===== config.mk =====
export PLATFORM = ihp-sg13g2
export DESIGN_NAME = lsu_arbiter
export DESIGN_NICKNAME = d
export VERILOG_FILES = /design/src/rtl/lsu_arb_pkg.sv /design/src/rtl/lsu_arbiter.sv
export SDC_FILE = /design/constraint.sdc
export NUM_CORES = 1
export LEC_CHECK = 0
export ABC_CLOCK_PERIOD_IN_PS = 8800
export BUFFER_PORTS_ARGS = -buffer_cell sg13g2_buf_2
export CORE_UTILIZATION = 35
export CTS_BUF_LIST = sg13g2_buf_16
export CTS_CLUSTER_SIZE = 4
export DETAILED_ROUTE_END_ITERATION = 10
export PLACE_DENSITY = 0.58
export SYNTH_ARGS = -nofsm -noshare
export SYNTH_HDL_FRONTEND = slang
export SYNTH_SLANG_ARGS = --single-unit

===== constraint.sdc =====
create_clock -name i_clk -period 8.8 [get_ports i_clk]
set_input_delay 1.76 -clock i_clk [delete_from_list [all_inputs] [get_ports i_clk]]
set_output_delay 1.76 -clock i_clk [all_outputs]
set_load 0.005 [all_outputs]

===== src/rtl/lsu_arb_pkg.sv =====
// Shared types and constants for the LSU arbiter and the load/store unit.
package lsu_arb_pkg;

  // Which master owns an in-flight access.
  typedef enum logic {
    OWN_C = 1'b0,
    OWN_D = 1'b1
  } owner_e;

  // One LSU access as presented by a master.
  typedef struct packed {
    logic [31:0] addr;
    logic [31:0] wdata;
    logic        wren;
    logic [2:0]  op;
  } lsu_req_t;

  // Size codes understood by the LSU; the arbiter passes them through untouched.
  localparam logic [2:0] SZ_BYTE = 3'b000;
  localparam logic [2:0] SZ_HALF = 3'b001;
  localparam logic [2:0] SZ_WORD = 3'b010;

  // Consecutive core grants tolerated while the debug master waits.
  localparam int unsigned DEF_STARVE_LIMIT = 4;

endpackage


===== src/rtl/lsu_arbiter.sv =====
// Two-master arbiter and sequencer in front of the single-port LSU.
// Port C (core MEM stage) has fixed priority; a starvation counter forces a
// grant to port D (debug/loader) after STARVE_LIMIT core wins. Every grant
// goes through a registered issue stage and a response register, giving a
// fixed two-cycle grant-to-rvalid latency and in-order responses.
module lsu_arbiter
  import lsu_arb_pkg::*;
#(
  parameter int unsigned STARVE_LIMIT = DEF_STARVE_LIMIT,
  parameter int unsigned CNT_W        = 4
) (
  input  logic        i_clk,
  input  logic        i_reset,
  // Core master
  input  logic        i_c_req,
  input  logic [31:0] i_c_addr,
  input  logic [31:0] i_c_wdata,
  input  logic        i_c_wren,
  input  logic [2:0]  i_c_op,
  output logic        o_c_gnt,
  output logic        o_c_rvalid,
  output logic [31:0] o_c_rdata,
  // Debug master
  input  logic        i_d_req,
  input  logic [31:0] i_d_addr,
  input  logic [31:0] i_d_wdata,
  input  logic        i_d_wren,
  input  logic [2:0]  i_d_op,
  output logic        o_d_gnt,
  output logic        o_d_rvalid,
  output logic [31:0] o_d_rdata,
  // LSU side
  output logic [31:0] o_lsu_addr,
  output logic [31:0] o_lsu_st_data,
  output logic        o_lsu_wren,
  output logic [2:0]  o_lsu_op,
  input  logic [31:0] i_lsu_ld_data
);

  localparam logic [CNT_W-1:0] LIMIT = CNT_W'(STARVE_LIMIT);

  logic [CNT_W-1:0] r_cnt;
  lsu_req_t         r_issue;
  logic             r_issue_valid;
  owner_e           r_issue_owner;
  logic             r_c_rvalid;
  logic             r_d_rvalid;
  logic [31:0]      r_c_rdata;
  logic [31:0]      r_d_rdata;

  logic             w_force_d;
  logic             w_c_gnt;
  logic             w_d_gnt;
  lsu_req_t         w_sel;
  logic [31:0]      w_rsp_data;

  // Arbitration: core wins unless the debug master has waited STARVE_LIMIT grants.
  always_comb begin
    w_force_d = (r_cnt == LIMIT);
    // NOTE: grants are masked by the asynchronous reset so no request is
    // accepted while the pipeline registers are being held clear.
    w_d_gnt   = ~i_reset & i_d_req & (~i_c_req | w_force_d);
    w_c_gnt   = ~i_reset & i_c_req & ~w_d_gnt;
    w_sel     = '{addr: i_c_addr, wdata: i_c_wdata, wren: i_c_wren, op: i_c_op};
    if (w_d_gnt) begin
      w_sel = '{addr: i_d_addr, wdata: i_d_wdata, wren: i_d_wren, op: i_d_op};
    end
  end

  // Starvation counter: counts core wins while D waits, saturating at the limit.
  // NOTE: state registers use non-blocking assignments so every flop samples
  // pre-edge values, independent of the order blocks are evaluated in.
  always_ff @(posedge i_clk or posedge i_reset) begin
    if (i_reset) begin
      r_cnt <= '0;
    end else if (w_d_gnt || !i_d_req) begin
      r_cnt <= '0;
    end else if (w_c_gnt && (r_cnt != LIMIT)) begin
      r_cnt <= r_cnt + 1'b1;
    end
  end

  // Issue stage: capture the winning request; a bubble clears valid and wren
  // but leaves the address/data/op lines quiet at their last values.
  always_ff @(posedge i_clk or posedge i_reset) begin
    if (i_reset) begin
      r_issue       <= '0;
      r_issue_valid <= 1'b0;
      r_issue_owner <= OWN_C;
    end else if (w_c_gnt || w_d_gnt) begin
      r_issue       <= w_sel;
      r_issue_valid <= 1'b1;
      r_issue_owner <= w_d_gnt ? OWN_D : OWN_C;
    end else begin
      r_issue_valid <= 1'b0;
      r_issue.wren  <= 1'b0;
    end
  end

  // Store acks return zero; loads return the LSU's combinational read data.
  assign w_rsp_data = r_issue.wren ? 32'h0 : i_lsu_ld_data;

  // Response register: one-cycle rvalid pulse to the owner; the idle port's
  // rdata keeps its last value.
  always_ff @(posedge i_clk or posedge i_reset) begin
    if (i_reset) begin
      r_c_rvalid <= 1'b0;
      r_d_rvalid <= 1'b0;
      r_c_rdata  <= '0;
      r_d_rdata  <= '0;
    end else begin
      r_c_rvalid <= r_issue_valid && (r_issue_owner == OWN_C);
      r_d_rvalid <= r_issue_valid && (r_issue_owner == OWN_D);
      if (r_issue_valid && (r_issue_owner == OWN_C)) r_c_rdata <= w_rsp_data;
      if (r_issue_valid && (r_issue_owner == OWN_D)) r_d_rdata <= w_rsp_data;
    end
  end

  assign o_c_gnt       = w_c_gnt;
  assign o_d_gnt       = w_d_gnt;
  assign o_c_rvalid    = r_c_rvalid;
  assign o_d_rvalid    = r_d_rvalid;
  assign o_c_rdata     = r_c_rdata;
  assign o_d_rdata     = r_d_rdata;
  assign o_lsu_addr    = r_issue.addr;
  assign o_lsu_st_data = r_issue.wdata;
  assign o_lsu_op      = r_issue.op;
  assign o_lsu_wren    = r_issue.wren & r_issue_valid;

endmodule

* Word level (Yosys, flattened, before mapping)
Cells that the tools add are included.
** Storage, ports and cells
- Bits in registers :: 140
- Bits of input ports :: 172
- Output and inout port bits :: 136
- Word-level logic and storage cells :: 38
** Cells by class
- Add/subtract/negate cells :: 1
- Eq/ne operators :: 2
- Multiplexer cells :: 7
- Bitwise gates (word level) :: 10
- Reduce and logical (&&, ||, !) cells :: 7
** Operator list (count)
- $mux W68 :: 1
- $mux W32 :: 1
- $mux W4 :: 2
- $and A1 B1 Y1 :: 5
- $add A4 B1 Y4 const B :: 1
- $eq A4 B3 Y1 const B :: 1
- $ne A4 B3 Y1 const B :: 1
- $not A1 Y1 :: 4
- $logic_and A1 B1 Y1 :: 3
- $mux W1 :: 3
- $logic_or A1 B1 Y1 :: 2
- $reduce_bool A2 Y1 :: 1
- $logic_not A1 Y1 :: 1
- $or A1 B1 Y1 :: 1

* Longest topological paths before layout
Gate-level depths: netlist (run 1).
- Depth after elaboration :: 8
- Depth in mapped cells :: 8
- Depth with buffers taken out :: 4

* Worst setup path after synthesis (run 1)
Ideal clock, no wire load.
- Kind :: input-to-reg
- Start :: input port i_reset
- End :: register r_cnt[1]
- Setup time :: 133 ps
- Arrival time :: 4323 ps
- Required time :: 8667 ps
- Path slack :: 4344 ps
- Stages :: 4
- Path buffers :: 1
- Cells stage by stage :: buf_4 inv_1 nand4_1 a21oi_1
** Between the ends
- Longest elaborated chain between the ends :: 7
- Elaborated cells on any way between the ends :: 10
- Classes of those cells :: mux (1); bitwise (6); reduce/logical (3)
** Ends and longest elaborated chain
- from (decl) :: line lsu_arbiter.sv:13 : input logic i_reset,
- $not A1 Y1 * :: line lsu_arbiter.sv:62, lsu_arbiter.sv:63
- $and A1 B1 Y1 (2 in series) :: line lsu_arbiter.sv:62 : w_d_gnt = ~i_reset & i_d_req & (~i_c_req | w_force_d);
- $not A1 Y1 :: line lsu_arbiter.sv:63 : w_c_gnt = ~i_reset & i_c_req & ~w_d_gnt;
- $and A1 B1 Y1 :: line lsu_arbiter.sv:63
- $logic_and A1 B1 Y1 :: line lsu_arbiter.sv:78 : end else if (w_c_gnt && (r_cnt != LIMIT)) begin
- $reduce_bool A2 Y1 (no source line)
- to (signal assigned) :: line lsu_arbiter.sv:79 : r_cnt <= r_cnt + 1'b1;
- to (decl) :: line lsu_arbiter.sv:42 : logic [CNT_W-1:0] r_cnt;
Every way passes the cells marked *; elsewhere a longest branch is shown, timed or not.
A chain may end at the register's enable or synchronous reset.

* Final worst setup path (run 1)
- Start :: input port i_reset
- End :: output port o_c_gnt
** Between the ends
- Longest elaborated chain between the ends :: 5
- Elaborated cells on any way between the ends :: 6
- Classes of those cells :: bitwise (6)
** Ends and longest elaborated chain
- $not A1 Y1 * :: line lsu_arbiter.sv:62, lsu_arbiter.sv:63
- $and A1 B1 Y1 (2 in series) :: line lsu_arbiter.sv:62
- $not A1 Y1 :: line lsu_arbiter.sv:63
- $and A1 B1 Y1 * :: line lsu_arbiter.sv:63
- to (decl) :: line lsu_arbiter.sv:20 : output logic o_c_gnt,
Marks and branches as above.

==> impl_metrics.csv, run 1 <==
group,metric,value,unit
floorplanning,die_area,47800,µm²
global_routing,grt_antenna_before_repair,0,
clock_tree,cts_tree,"done",
detailed_routing,wire_per_inst,27.3,µm
setup_path,required,7040,ps
floorplanning,start_util,35.5,%
clock_tree,cts_made_buffers,49,
floorplanning,taps,0,
setup_path,cp_slowest_cell,"nor2_2",
placement,port_buffers,307,
setup_path,cp.arrival,2360,ps
finish,fin_area,16400,µm²
synthesis,synth_warnings,1,
power_and_ir_drop,p_sw_share,18.0,%
timing,fin_crit,4120,ps
status,status,"finished, violations left",
clock_tree,cts_sinks,140,
finish,n_antenna_cell,0,
global_routing,grt_pass1_wl,43500,µm
timing,slew_headroom,90.2,%
power_and_ir_drop,pwr-share-clk,46.4,%
global_routing,grtUsageTotal,7.96,%
setup_path,crit_fanout,8,
timing,clock.fmax,242,MHz
global_routing,grt_pass1_vias,6304,
synthesis,synthFlopType,"dfrbpq_1",
clock_tree,ctsLongestPathBuffers,3,
detailed_routing,drt-total-wl,28700,µm
timing,hold_viol_final,0,
clock_tree,clk_latency,300,ps
setup_path,startpoint_type,"input port",
setup_path,max_stage_delay,210,ps
setup_path,cp-end-kind,"output port",
power_and_ir_drop,p_switching,420,µW
timing,drv_fanout,1,
placement,gp_congestion,0.614,
clock_tree,clockRootBuffer,"buf_16",
power_and_ir_drop,vdd_drop_max,1.41,mV
setup_path,criticalPathCategory,"in2out",
clock_tree,h-tree-depth,5,
placement,hpwl,23400,µm
finish,area_growth,38.9,%
detailed_routing,drc_errors,0,
setup_path,cp_cell_sequence,"buf_2 > nand2b_1 > nor2_2 > buf_2",
timing,final-setup-viol-count,0,
timing,period_share,46.9,%
min_path,hold_path_class,"reg2reg",
status,violations,"fanout limit",
timing,clock_skew,15.6,ps
timing,rsz0062_at_grt,"no",
detailed_routing,vias,5609,
clock_tree,ctsResizeCount,0,
detailed_routing,dr.pass1.iters,4,
finish,layout.nets,1213,
floorplanning,rows,48,
timing,hold_slack,278,ps
finish,drive_above_1_share,34.5,%
floorplanning,ios,308,
job,drv_cap,0,
synthesis,synth_top_area_cell,"dfrbpq_1",
synthesis,synthesis.area,11800,µm²
clock_tree,postCtsSetupRepairBufs,0,
synthesis,synth_nets,889,
power_and_ir_drop,p_leak,1.19,µW
power_and_ir_drop,pwr-share-seq,44.1,%
global_routing,gr-total-overflow,0,
setup_path,crit_top_cell,"buf_2",
synthesis,ys_seq_elements,140,
floorplanning,die_h,219,µm
detailed_routing,viasPerCell,5.34,
placement,place_area,14100,µm²
timing,slew_viol_final,0,
synthesis,synth_top_area_share,58.2,%
floorplanning,core,33200,µm²
global_routing,grt_max_degree,17,
power_and_ir_drop,p_total,2330,µW
synthesis,synth_cells,717,
clock_tree,hold_buffers,0,
power_and_ir_drop,power_frac_comb,9.5,%
power_and_ir_drop,p_int,1910,µW
synthesis,syn_avg_cell_area,16.4,µm²
synthesis,synth_seq_area_share,58.2,%
detailed_routing,drtIter0Drc,196,
timing,worst_pin_slew,245,ps
timing,fin_tns_setup,0,ps
power_and_ir_drop,p_per_area,142,nW/µm²
clock_tree,path_clk_slew,20,ps
synthesis,synth_area_leaders,"dfrbpq_1 58%, a221oi_1 8.4%, inv_1 6.4%",
synthesis,synth_cell_types,25,
detailed_routing,ant_nets,0,
floorplanning,die_w,219,µm
Yosys cell counts (2+ instances only):
library cell,instances
and2_1,2
buf_1,89
buf_2,9
a21oi_1,6
nand3b_1,3
o21ai_1,65
a221oi_1,68
buf_4,6
dfrbpq_1,140
buf_8,4
buf_16,3
nor2_1,68
nand2b_1,34
nand2_1,68
inv_1,139
nor3_1,2
nand3_1,2
nor2_2,2
layer usage:
| layer | track usage [%] | vias up | routed length (µm) |
|---|---|---|---|
| Metal2 | 17.4 | 2574 | 13900 |
| Metal4 | 0 | 0 | 98 |
| Metal1 | - | 3003 | - |
| Metal5 | 0 | - | 0 |
| Metal3 | 14.6 | 32 | 14800 |
sequential cells by signal (all words and copies together) (netlist names):
| name | flops |
|---|---|
| o_lsu_st_data | 32 |
| o_c_rdata | 32 |
| r_issue_owner | 1 |
| o_lsu_op | 3 |
| o_d_rvalid | 1 |
| o_c_rvalid | 1 |
| r_issue | 1 |
| o_lsu_addr | 32 |
| o_d_rdata | 32 |
| r_issue_valid | 1 |
| r_cnt | 4 |
cell families (layout without fill, tap and decap cells):
family,count (synthesis),in the layout,synth area share [%]
buffers and inverters,251,585,15.3
and+or+nand+nor,185,185,12.4
AOI/OAI and AO/OA,141,141,14.1
DFF,140,140,58.2
critical path, delay by kind of cell:
family | cells | cell delay [ps]
simple gates | 2 | 370
buf+inv | 2 | 230
final cells by class:
class | instances | area [µm²]
Sequential cell | 140 | 6860
Inverter | 140 | 764
Multi-Input combinational cell | 326 | 3120
Timing Repair Buffer | 384 | 3340
Fill cell | 1897 | 16800
Clock inverter | 12 | 65.3
Clock buffer | 49 | 2220
layout by cell type (no fill, tap or decap), types with 3 or more instances in the layout:
cell      count
buf_1        77
a221oi_1     68
nor2_1       68
buf_16       49
buf_2       307
nand2_1      68
a21oi_1       6
nand2b_1     34
o21ai_1      65
dfrbpq_1    140
nand3b_1      3
inv_1       151
through the flow:
step	setup slack, ps	instances	util, %
finish	4680	1051	49.3
global route	4620	1051	49.3
CTS	4680	1051	49.3
detailed placement	4680	990	42.5
global placement	4690	990	42.5
floorplan	4320	717	-
power groups by stage:
stage	sequential, µW	combinational [µW]	clock [µW]
6_report	1030	222	1080
5_1_grt	1040	248	1120
4_1_cts	1030	225	1090
3_5_place_dp	1030	225	0
3_3_place_gp	1030	222	0
2_1_floorplan	1030	103	0
worst paths after layout:
kind,from,end,slack [ps],depth (start not counted)
max in group asynchronous,i_reset,o_c_rdata[22]$_DFFE_PP0P_,5890,7
min,o_c_rdata[29]$_DFFE_PP0P_,o_c_rdata[29]$_DFFE_PP0P_,280,2
min in group asynchronous,i_reset,o_lsu_st_data[11]$_DFFE_PP0P_,1960,3
max,i_reset,o_c_gnt,4680,4
max reg2reg,r_cnt[2]$_DFFE_PP0P_,o_lsu_addr[10]$_DFFE_PP0P_,7160,8
min reg2reg,o_c_rdata[29]$_DFFE_PP0P_,o_c_rdata[29]$_DFFE_PP0P_,280,2
Note: power is estimated with default switching activity, not from simulation.
==> inputs of run 2 (changes only) <==
Settings changed: ABC_CLOCK_PERIOD_IN_PS 8800 to 3750, PLACE_DENSITY 0.58 to 0.61.
Clock period 8.8 ns to 3.75 ns, I/O delays scaled along.
==> impl_metrics.csv, run 2 (synthesized netlist as in run 1, its figures left out) <==
group,metric,value,unit
timing,period_share,55.7,%
detailed_routing,drc_errors,0,
setup_path,max_stage_delay,210,ps
global_routing,grt_pass1_vias,6330,
setup_path,worst-path-buf-inv,3,
timing,hold_slack,278,ps
clock_tree,cts_sinks,140,
setup_path,crit_top_cell,"buf_2",
power_and_ir_drop,vdd_drop_max,6.62,mV
clock_tree,clockRootBuffer,"buf_16",
clock_tree,path_clk_slew,20,ps
global_routing,grt_pass1_wl,44300,µm
clock_tree,cts_tree,"done",
setup_path,crit_family,"buffers and inverters",
finish,area_growth,39.1,%
finish,n_antenna_cell,0,
clock_tree,ctsLongestPathBuffers,3,
detailed_routing,vias,5636,
clock_tree,postCtsSetupRepairBufs,0,
floorplanning,rows,48,
power_and_ir_drop,p_leak,1.19,µW
detailed_routing,drtIter0Drc,250,
floorplanning,taps,0,
setup_path,cp.arrival,1340,ps
setup_path,startpoint_type,"input port",
clock_tree,h-tree-depth,5,
clock_tree,ctsResizeCount,0,
finish,final_cell_count_no_fill,1054,
floorplanning,die_w,219,µm
timing,slew_viol_final,0,
detailed_routing,ant_nets,0,
job,drv_cap,0,
status,status,"finished, violations left",
floorplanning,core,33200,µm²
placement,hpwl,23900,µm
finish,layout_commonest_cell,"buf_2",
timing,final-setup-viol-count,0,
clock_tree,cts_made_buffers,49,
detailed_routing,drt-total-wl,29500,µm
timing,clock.fmax,479,MHz
placement,gp_congestion,0.606,
timing,drv_fanout,1,
setup_path,crit_fanout,7,
timing,fin_crit,2090,ps
placement,post-place-cells,993,
finish,fill_cells,1888,
power_and_ir_drop,p_per_area,335,nW/µm²
global_routing,grt_antenna_before_repair,0,
setup_path,rrSetupSlack,1960,ps
setup_path,required,3000,ps
setup_path,cp-end-kind,"output port",
placement,port_buffers,307,
setup_path,cp_slowest_cell,"nor3_2",
timing,rsz0062_at_grt,"no",
floorplanning,die_h,219,µm
global_routing,grtUsageTotal,8.16,%
global_routing,gr-total-overflow,0,
finish,layout.nets,1216,
min_path,hold_path_class,"reg2reg",
timing,fin_tns_setup,0,ps
status,violations,"fanout limit",
finish,fin_area,16400,µm²
timing,clock_skew,17.1,ps
setup_path,criticalPathCategory,"in2out",
detailed_routing,dr.pass1.iters,4,
setup_path,cp_cell_sequence,"buf_2 > inv_1 > a21oi_2 > nor3_2 > buf_2",
timing,hold_viol_final,0,
finish,layout_common_cells,"307 x buf_2, 151 x inv_1, 140 x dfrbpq_1, 80 x buf_1",
floorplanning,start_util,35.5,%
placement,place_area,14100,µm²
finish,drive_above_1_share,34.4,%
floorplanning,ios,308,
global_routing,grt_max_degree,17,
clock_tree,hold_buffers,0,
finish,post-route-util,49.4,%
clock_tree,clk_latency,290,ps
detailed_routing,viasPerCell,5.35,
floorplanning,die_area,47800,µm²
detailed_routing,wire_per_inst,28.0,µm
timing,slew_headroom,89.3,%
timing,worst_pin_slew,269,ps
==> run 2: cell types whose count changed in the layout (fill, tap and decap cells not counted), sizes merged <==
cell,before,now
buf,433,436
==> run 2: worst reg2reg max path, stage delays in order, from the launching register on <==
cell	delay (ps)
dfrbpq_1	220
nor2b_2	140
a21oi_2	90
nor3_2	210
buf_1	190
buf_1	160
buf_1	150
buf_1	180
buf_1	210
a221oi_1	110
==> run 2: worst paths after layout <==
kind	start	to	cells past startpoint
hold / removal	o_c_rdata[29]$_DFFE_PP0P_	o_c_rdata[29]$_DFFE_PP0P_	2
min in group asynchronous	i_reset	o_lsu_st_data[22]$_DFFE_PP0P_	2
setup / recovery	i_c_req	o_d_gnt	5
hold reg to reg	o_c_rdata[29]$_DFFE_PP0P_	o_c_rdata[29]$_DFFE_PP0P_	2
setup reg to reg	r_cnt[2]$_DFFE_PP0P_	o_lsu_addr[14]$_DFFE_PP0P_	9
max in group asynchronous	i_reset	o_c_rdata[17]$_DFFE_PP0P_	6
==> run 2: cell type report <==
class                   instances  area [µm²]  share of cell area, %
clock buffers                  49        2220                   13.6
clock inverters                12        65.3                  0.398
inverters                     140         764                   4.66
multi-input cells             326        3120                   19.0
flip-flops and latches        140        6860                   41.8
repair buffers                387        3370                   20.5
==> run 2: per-stage QoR <==
stage	power, µW	worst slack [ps]
2_1_floorplan	2650	283
3_3_place_gp	2940	1470
3_5_place_dp	2950	1430
4_1_cts	5520	1660
5_1_grt	5670	1600
6_report	5490	1660
==> run 2: routing by layer <==
metal,vias up,routed length [µm],GRT usage [%]
Metal1,3010,-,-
Metal2,2588,14000,17.5
Metal3,38,15300,15.3
Metal4,0,217,0
Metal5,-,0,0
==> run 2: report_power, final <==
part           total (µW)  switching, µW  internal (µW)
logic                 524            262            261
registers            2410           92.3           2320
clock network        2550            650           1900
total                5490           1000           4480
==> inputs of run 3 (changes only) <==
Settings changed: ABC_AREA set to 1, ABC_CLOCK_PERIOD_IN_PS 3750 to 2000, PLACE_DENSITY 0.61 to 0.57.
Clock period 3.75 ns to 2 ns, I/O delays scaled along.
==> impl_metrics.csv, run 3 <==
group,metric,value,unit
finish,layout_common_cells,"308 x buf_2, 144 x nand2_1, 140 x dfrbpq_1, 104 x buf_1, 85 x inv_1",
global_routing,grtUsageTotal,8.49,%
timing,clock.fmax,607,MHz
global_routing,grt_pass1_vias,6917,
setup_path,cp_cell_sequence,"inv_2 > nor2_1 > nand2_1 > nand2_1 > nand3_1 > inv_1 > buf_2",
detailed_routing,wl_metal2,15700,µm
floorplanning,taps,0,
synthesis,synth_cell_types,25,
detailed_routing,viasPerCell,5.52,
finish,n_antenna_cell,0,
synthesis,synth_warnings,1,
finish,final_cell_count_no_fill,1149,
timing,slew_headroom,86.5,%
setup_path,required,1600,ps
global_routing,gr-total-overflow,0,
placement,gp_congestion,0.595,
setup_path,cp-end-kind,"output port",
floorplanning,start_util,36.0,%
clock_tree,hold_buffers,0,
timing,period_share,82.3,%
clock_tree,clk_latency,300,ps
synthesis,synth_seq_area_share,52.2,%
min_path,hold_path_class,"reg2reg",
placement,port_buffers,307,
finish,layout.nets,1311,
placement,post-place-cells,1088,
setup_path,startpoint_type,"flop",
detailed_routing,dr.pass1.iters,4,
clock_tree,cts_made_buffers,49,
setup_path,criticalPathCategory,"reg2out",
synthesis,ys_seq_elements,140,
power_and_ir_drop,power_frac_comb,11.1,%
finish,fin_area,17900,µm²
setup_path,cp_slowest_cell,"dfrbpq_1",
timing,drv_fanout,1,
synthesis,synth_comb_area_leader,"simple AND/OR/NAND/NOR gates",
finish,layout_commonest_cell,"buf_2",
detailed_routing,drc_errors,0,
synthesis,synth_top_area_cell,"dfrbpq_1",
finish,multi_input_area,4740,µm²
power_and_ir_drop,pwr-share-clk,45.3,%
synthesis,synthFlopType,"dfrbpq_1",
detailed_routing,wire_per_inst,29.3,µm
floorplanning,ios,308,
synthesis,synth_cells,802,
clock_tree,postCtsSetupRepairBufs,0,
setup_path,worst-path-buf-inv,3,
detailed_routing,drtIter0Drc,302,
clock_tree,ctsResizeCount,0,
power_and_ir_drop,p_per_area,592,nW/µm²
timing,final-setup-viol-count,0,
synthesis,synth_area_leaders,"dfrbpq_1 52%, mux2_1 8.8%, nand2_1 8.0%",
timing,fin_tns_setup,0,ps
floorplanning,core,36500,µm²
finish,fill_cells,2108,
floorplanning,die_h,229,µm
status,violations,"fanout limit",
finish,register_area,6860,µm²
setup_path,cp.arrival,1250,ps
global_routing,grt_max_degree,17,
synthesis,ys_top_cells_by_count,"144 x nand2_1, 140 x dfrbpq_1, 104 x buf_1, 73 x inv_1, 71 x nand3_1",
synthesis,synthMuxAreaShare,8.84,%
clock_tree,ctsLongestPathBuffers,3,
setup_path,crit_family,"simple AND/OR/NAND/NOR gates",
placement,place_area,15600,µm²
synthesis,synth-xor-area-share,0.221,%
timing,worst_pin_slew,339,ps
synthesis,synthSimpleGateAreaFrac,26.7,%
clock_tree,cts_tree,"done",
finish,area_growth,36.0,%
setup_path,max_stage_delay,200,ps
floorplanning,die_w,229,µm
global_routing,grt_antenna_before_repair,0,
detailed_routing,vias,6339,
power_and_ir_drop,p_sw_share,18.2,%
timing,slew_viol_final,0,
synthesis,synth_top_area_share,52.2,%
clock_tree,cts_sinks,140,
synthesis,syn_avg_cell_area,16.4,µm²
detailed_routing,drt-total-wl,33700,µm
synthesis,synth-compound-area-share,0.332,%
synthesis,synth_nets,974,
timing,fin_crit,1650,ps
synthesis,yosysMostFrequentCell,"nand2_1",
job,drv_cap,0,
power_and_ir_drop,vdd_drop_max,10.2,mV
floorplanning,die_area,52300,µm²
power_and_ir_drop,pwr-share-seq,43.6,%
timing,rsz0062_at_grt,"no",
clock_tree,path_clk_slew,20,ps
status,status,"finished, violations left",
power_and_ir_drop,p_leak,1.31,µW
clock_tree,clockRootBuffer,"buf_16",
power_and_ir_drop,p_int,8640,µW
power_and_ir_drop,p_total,10600,µW
detailed_routing,ant_nets,0,
timing,clock_skew,20.4,ps
synthesis,synthesis.area,13100,µm²
detailed_routing,dr_wl_metal3,17200,µm
global_routing,grt_pass1_wl,49800,µm
finish,drive_above_1_share,33.2,%
power_and_ir_drop,p_switching,1930,µW
clock_tree,h-tree-depth,5,
setup_path,crit_fanout,5,
timing,hold_viol_final,0,
floorplanning,rows,50,
detailed_routing,wl_metal4,796,µm
setup_path,crit_top_cell,"nand2_1",
placement,hpwl,27100,µm
[run 3: changes by cell type in the layout (fill, tap and decap cells not counted), moves of 5 or more]
cell / delta
mux2_1: +64
inv_1: -66
nand2b_1: +14
a21oi_1: -5
nor2b_1: +33
nand3_1: +69
a221oi_1: -68
buf_1: +24
o21ai_1: -64
nor2_1: -65
nand2_1: +76
nand2b_2: +19
nand4_1: +66
[run 3: path summary, 6_finish.rpt]
check	from	to	slack, ps	cells after the start
worst max-delay path	r_cnt[2]$_DFFE_PP0P_	o_d_gnt	350	7
worst min-delay path	o_lsu_addr[11]$_DFFE_PP0P_	o_lsu_addr[11]$_DFFE_PP0P_	290	2
worst max register to register	r_cnt[2]$_DFFE_PP0P_	o_lsu_st_data[11]$_DFFE_PP0P_	600	10
worst min register to register	o_lsu_addr[11]$_DFFE_PP0P_	o_lsu_addr[11]$_DFFE_PP0P_	290	2
max in group asynchronous	i_reset	o_c_rdata[20]$_DFFE_PP0P_	800	6
min in group asynchronous	i_reset	o_lsu_addr[25]$_DFFE_PP0P_	500	3
[run 3: stage by stage]
stage	setup slack [ps]	util, %	hold WS, ps
after floorplan	251	-	269
after global placement	350	42.7	284
after detailed placement	341	42.7	282
after CTS	302	49.0	285
after global routing	111	49.0	260
final	354	49.0	287
[run 3: cell families after synthesis]
kind of cell,after synthesis
AOI/OAI and AO/OA,4
muxes,64
xor gates and xnor gates,2
DFF,140
buffers and inverters,202
and+or+nand+nor,390
[run 3: final cells by class]
| cell class | count | share of cell area, % |
|---|---|---|
| Sequential cell | 140 | 38.4 |
| Multi-Input combinational cell | 460 | 26.5 |
| Timing Repair Buffer | 412 | 19.9 |
| Clock buffer | 49 | 12.4 |
| Inverter | 76 | 2.39 |
| Clock inverter | 12 | 0.366 |
[run 3: power by group through the flow]
stage                     clock network, µW  logic, µW  registers (µW)
after detailed placement                  0       1180            4630
after global placement                    0       1190            4630
final                                  4790       1170            4610
after CTS                              4840       1190            4620
after global routing                   5000       1290            4650
after floorplan                           0        600            4580
[run 3: metal layers]
layer	GRT usage (%)	part of all wire, %	vias to the layer above
Metal2	19.1	46	2905
Metal1	-	-	3329
Metal4	0	2.4	0
Metal3	15.1	51	105
Metal5	0	0	-
[run 3: worst min-delay path: cells and delay by family, from the launching register on]
kind,cells,cell delay (ps)
DFF,1,170
and+or+nand+nor,2,80
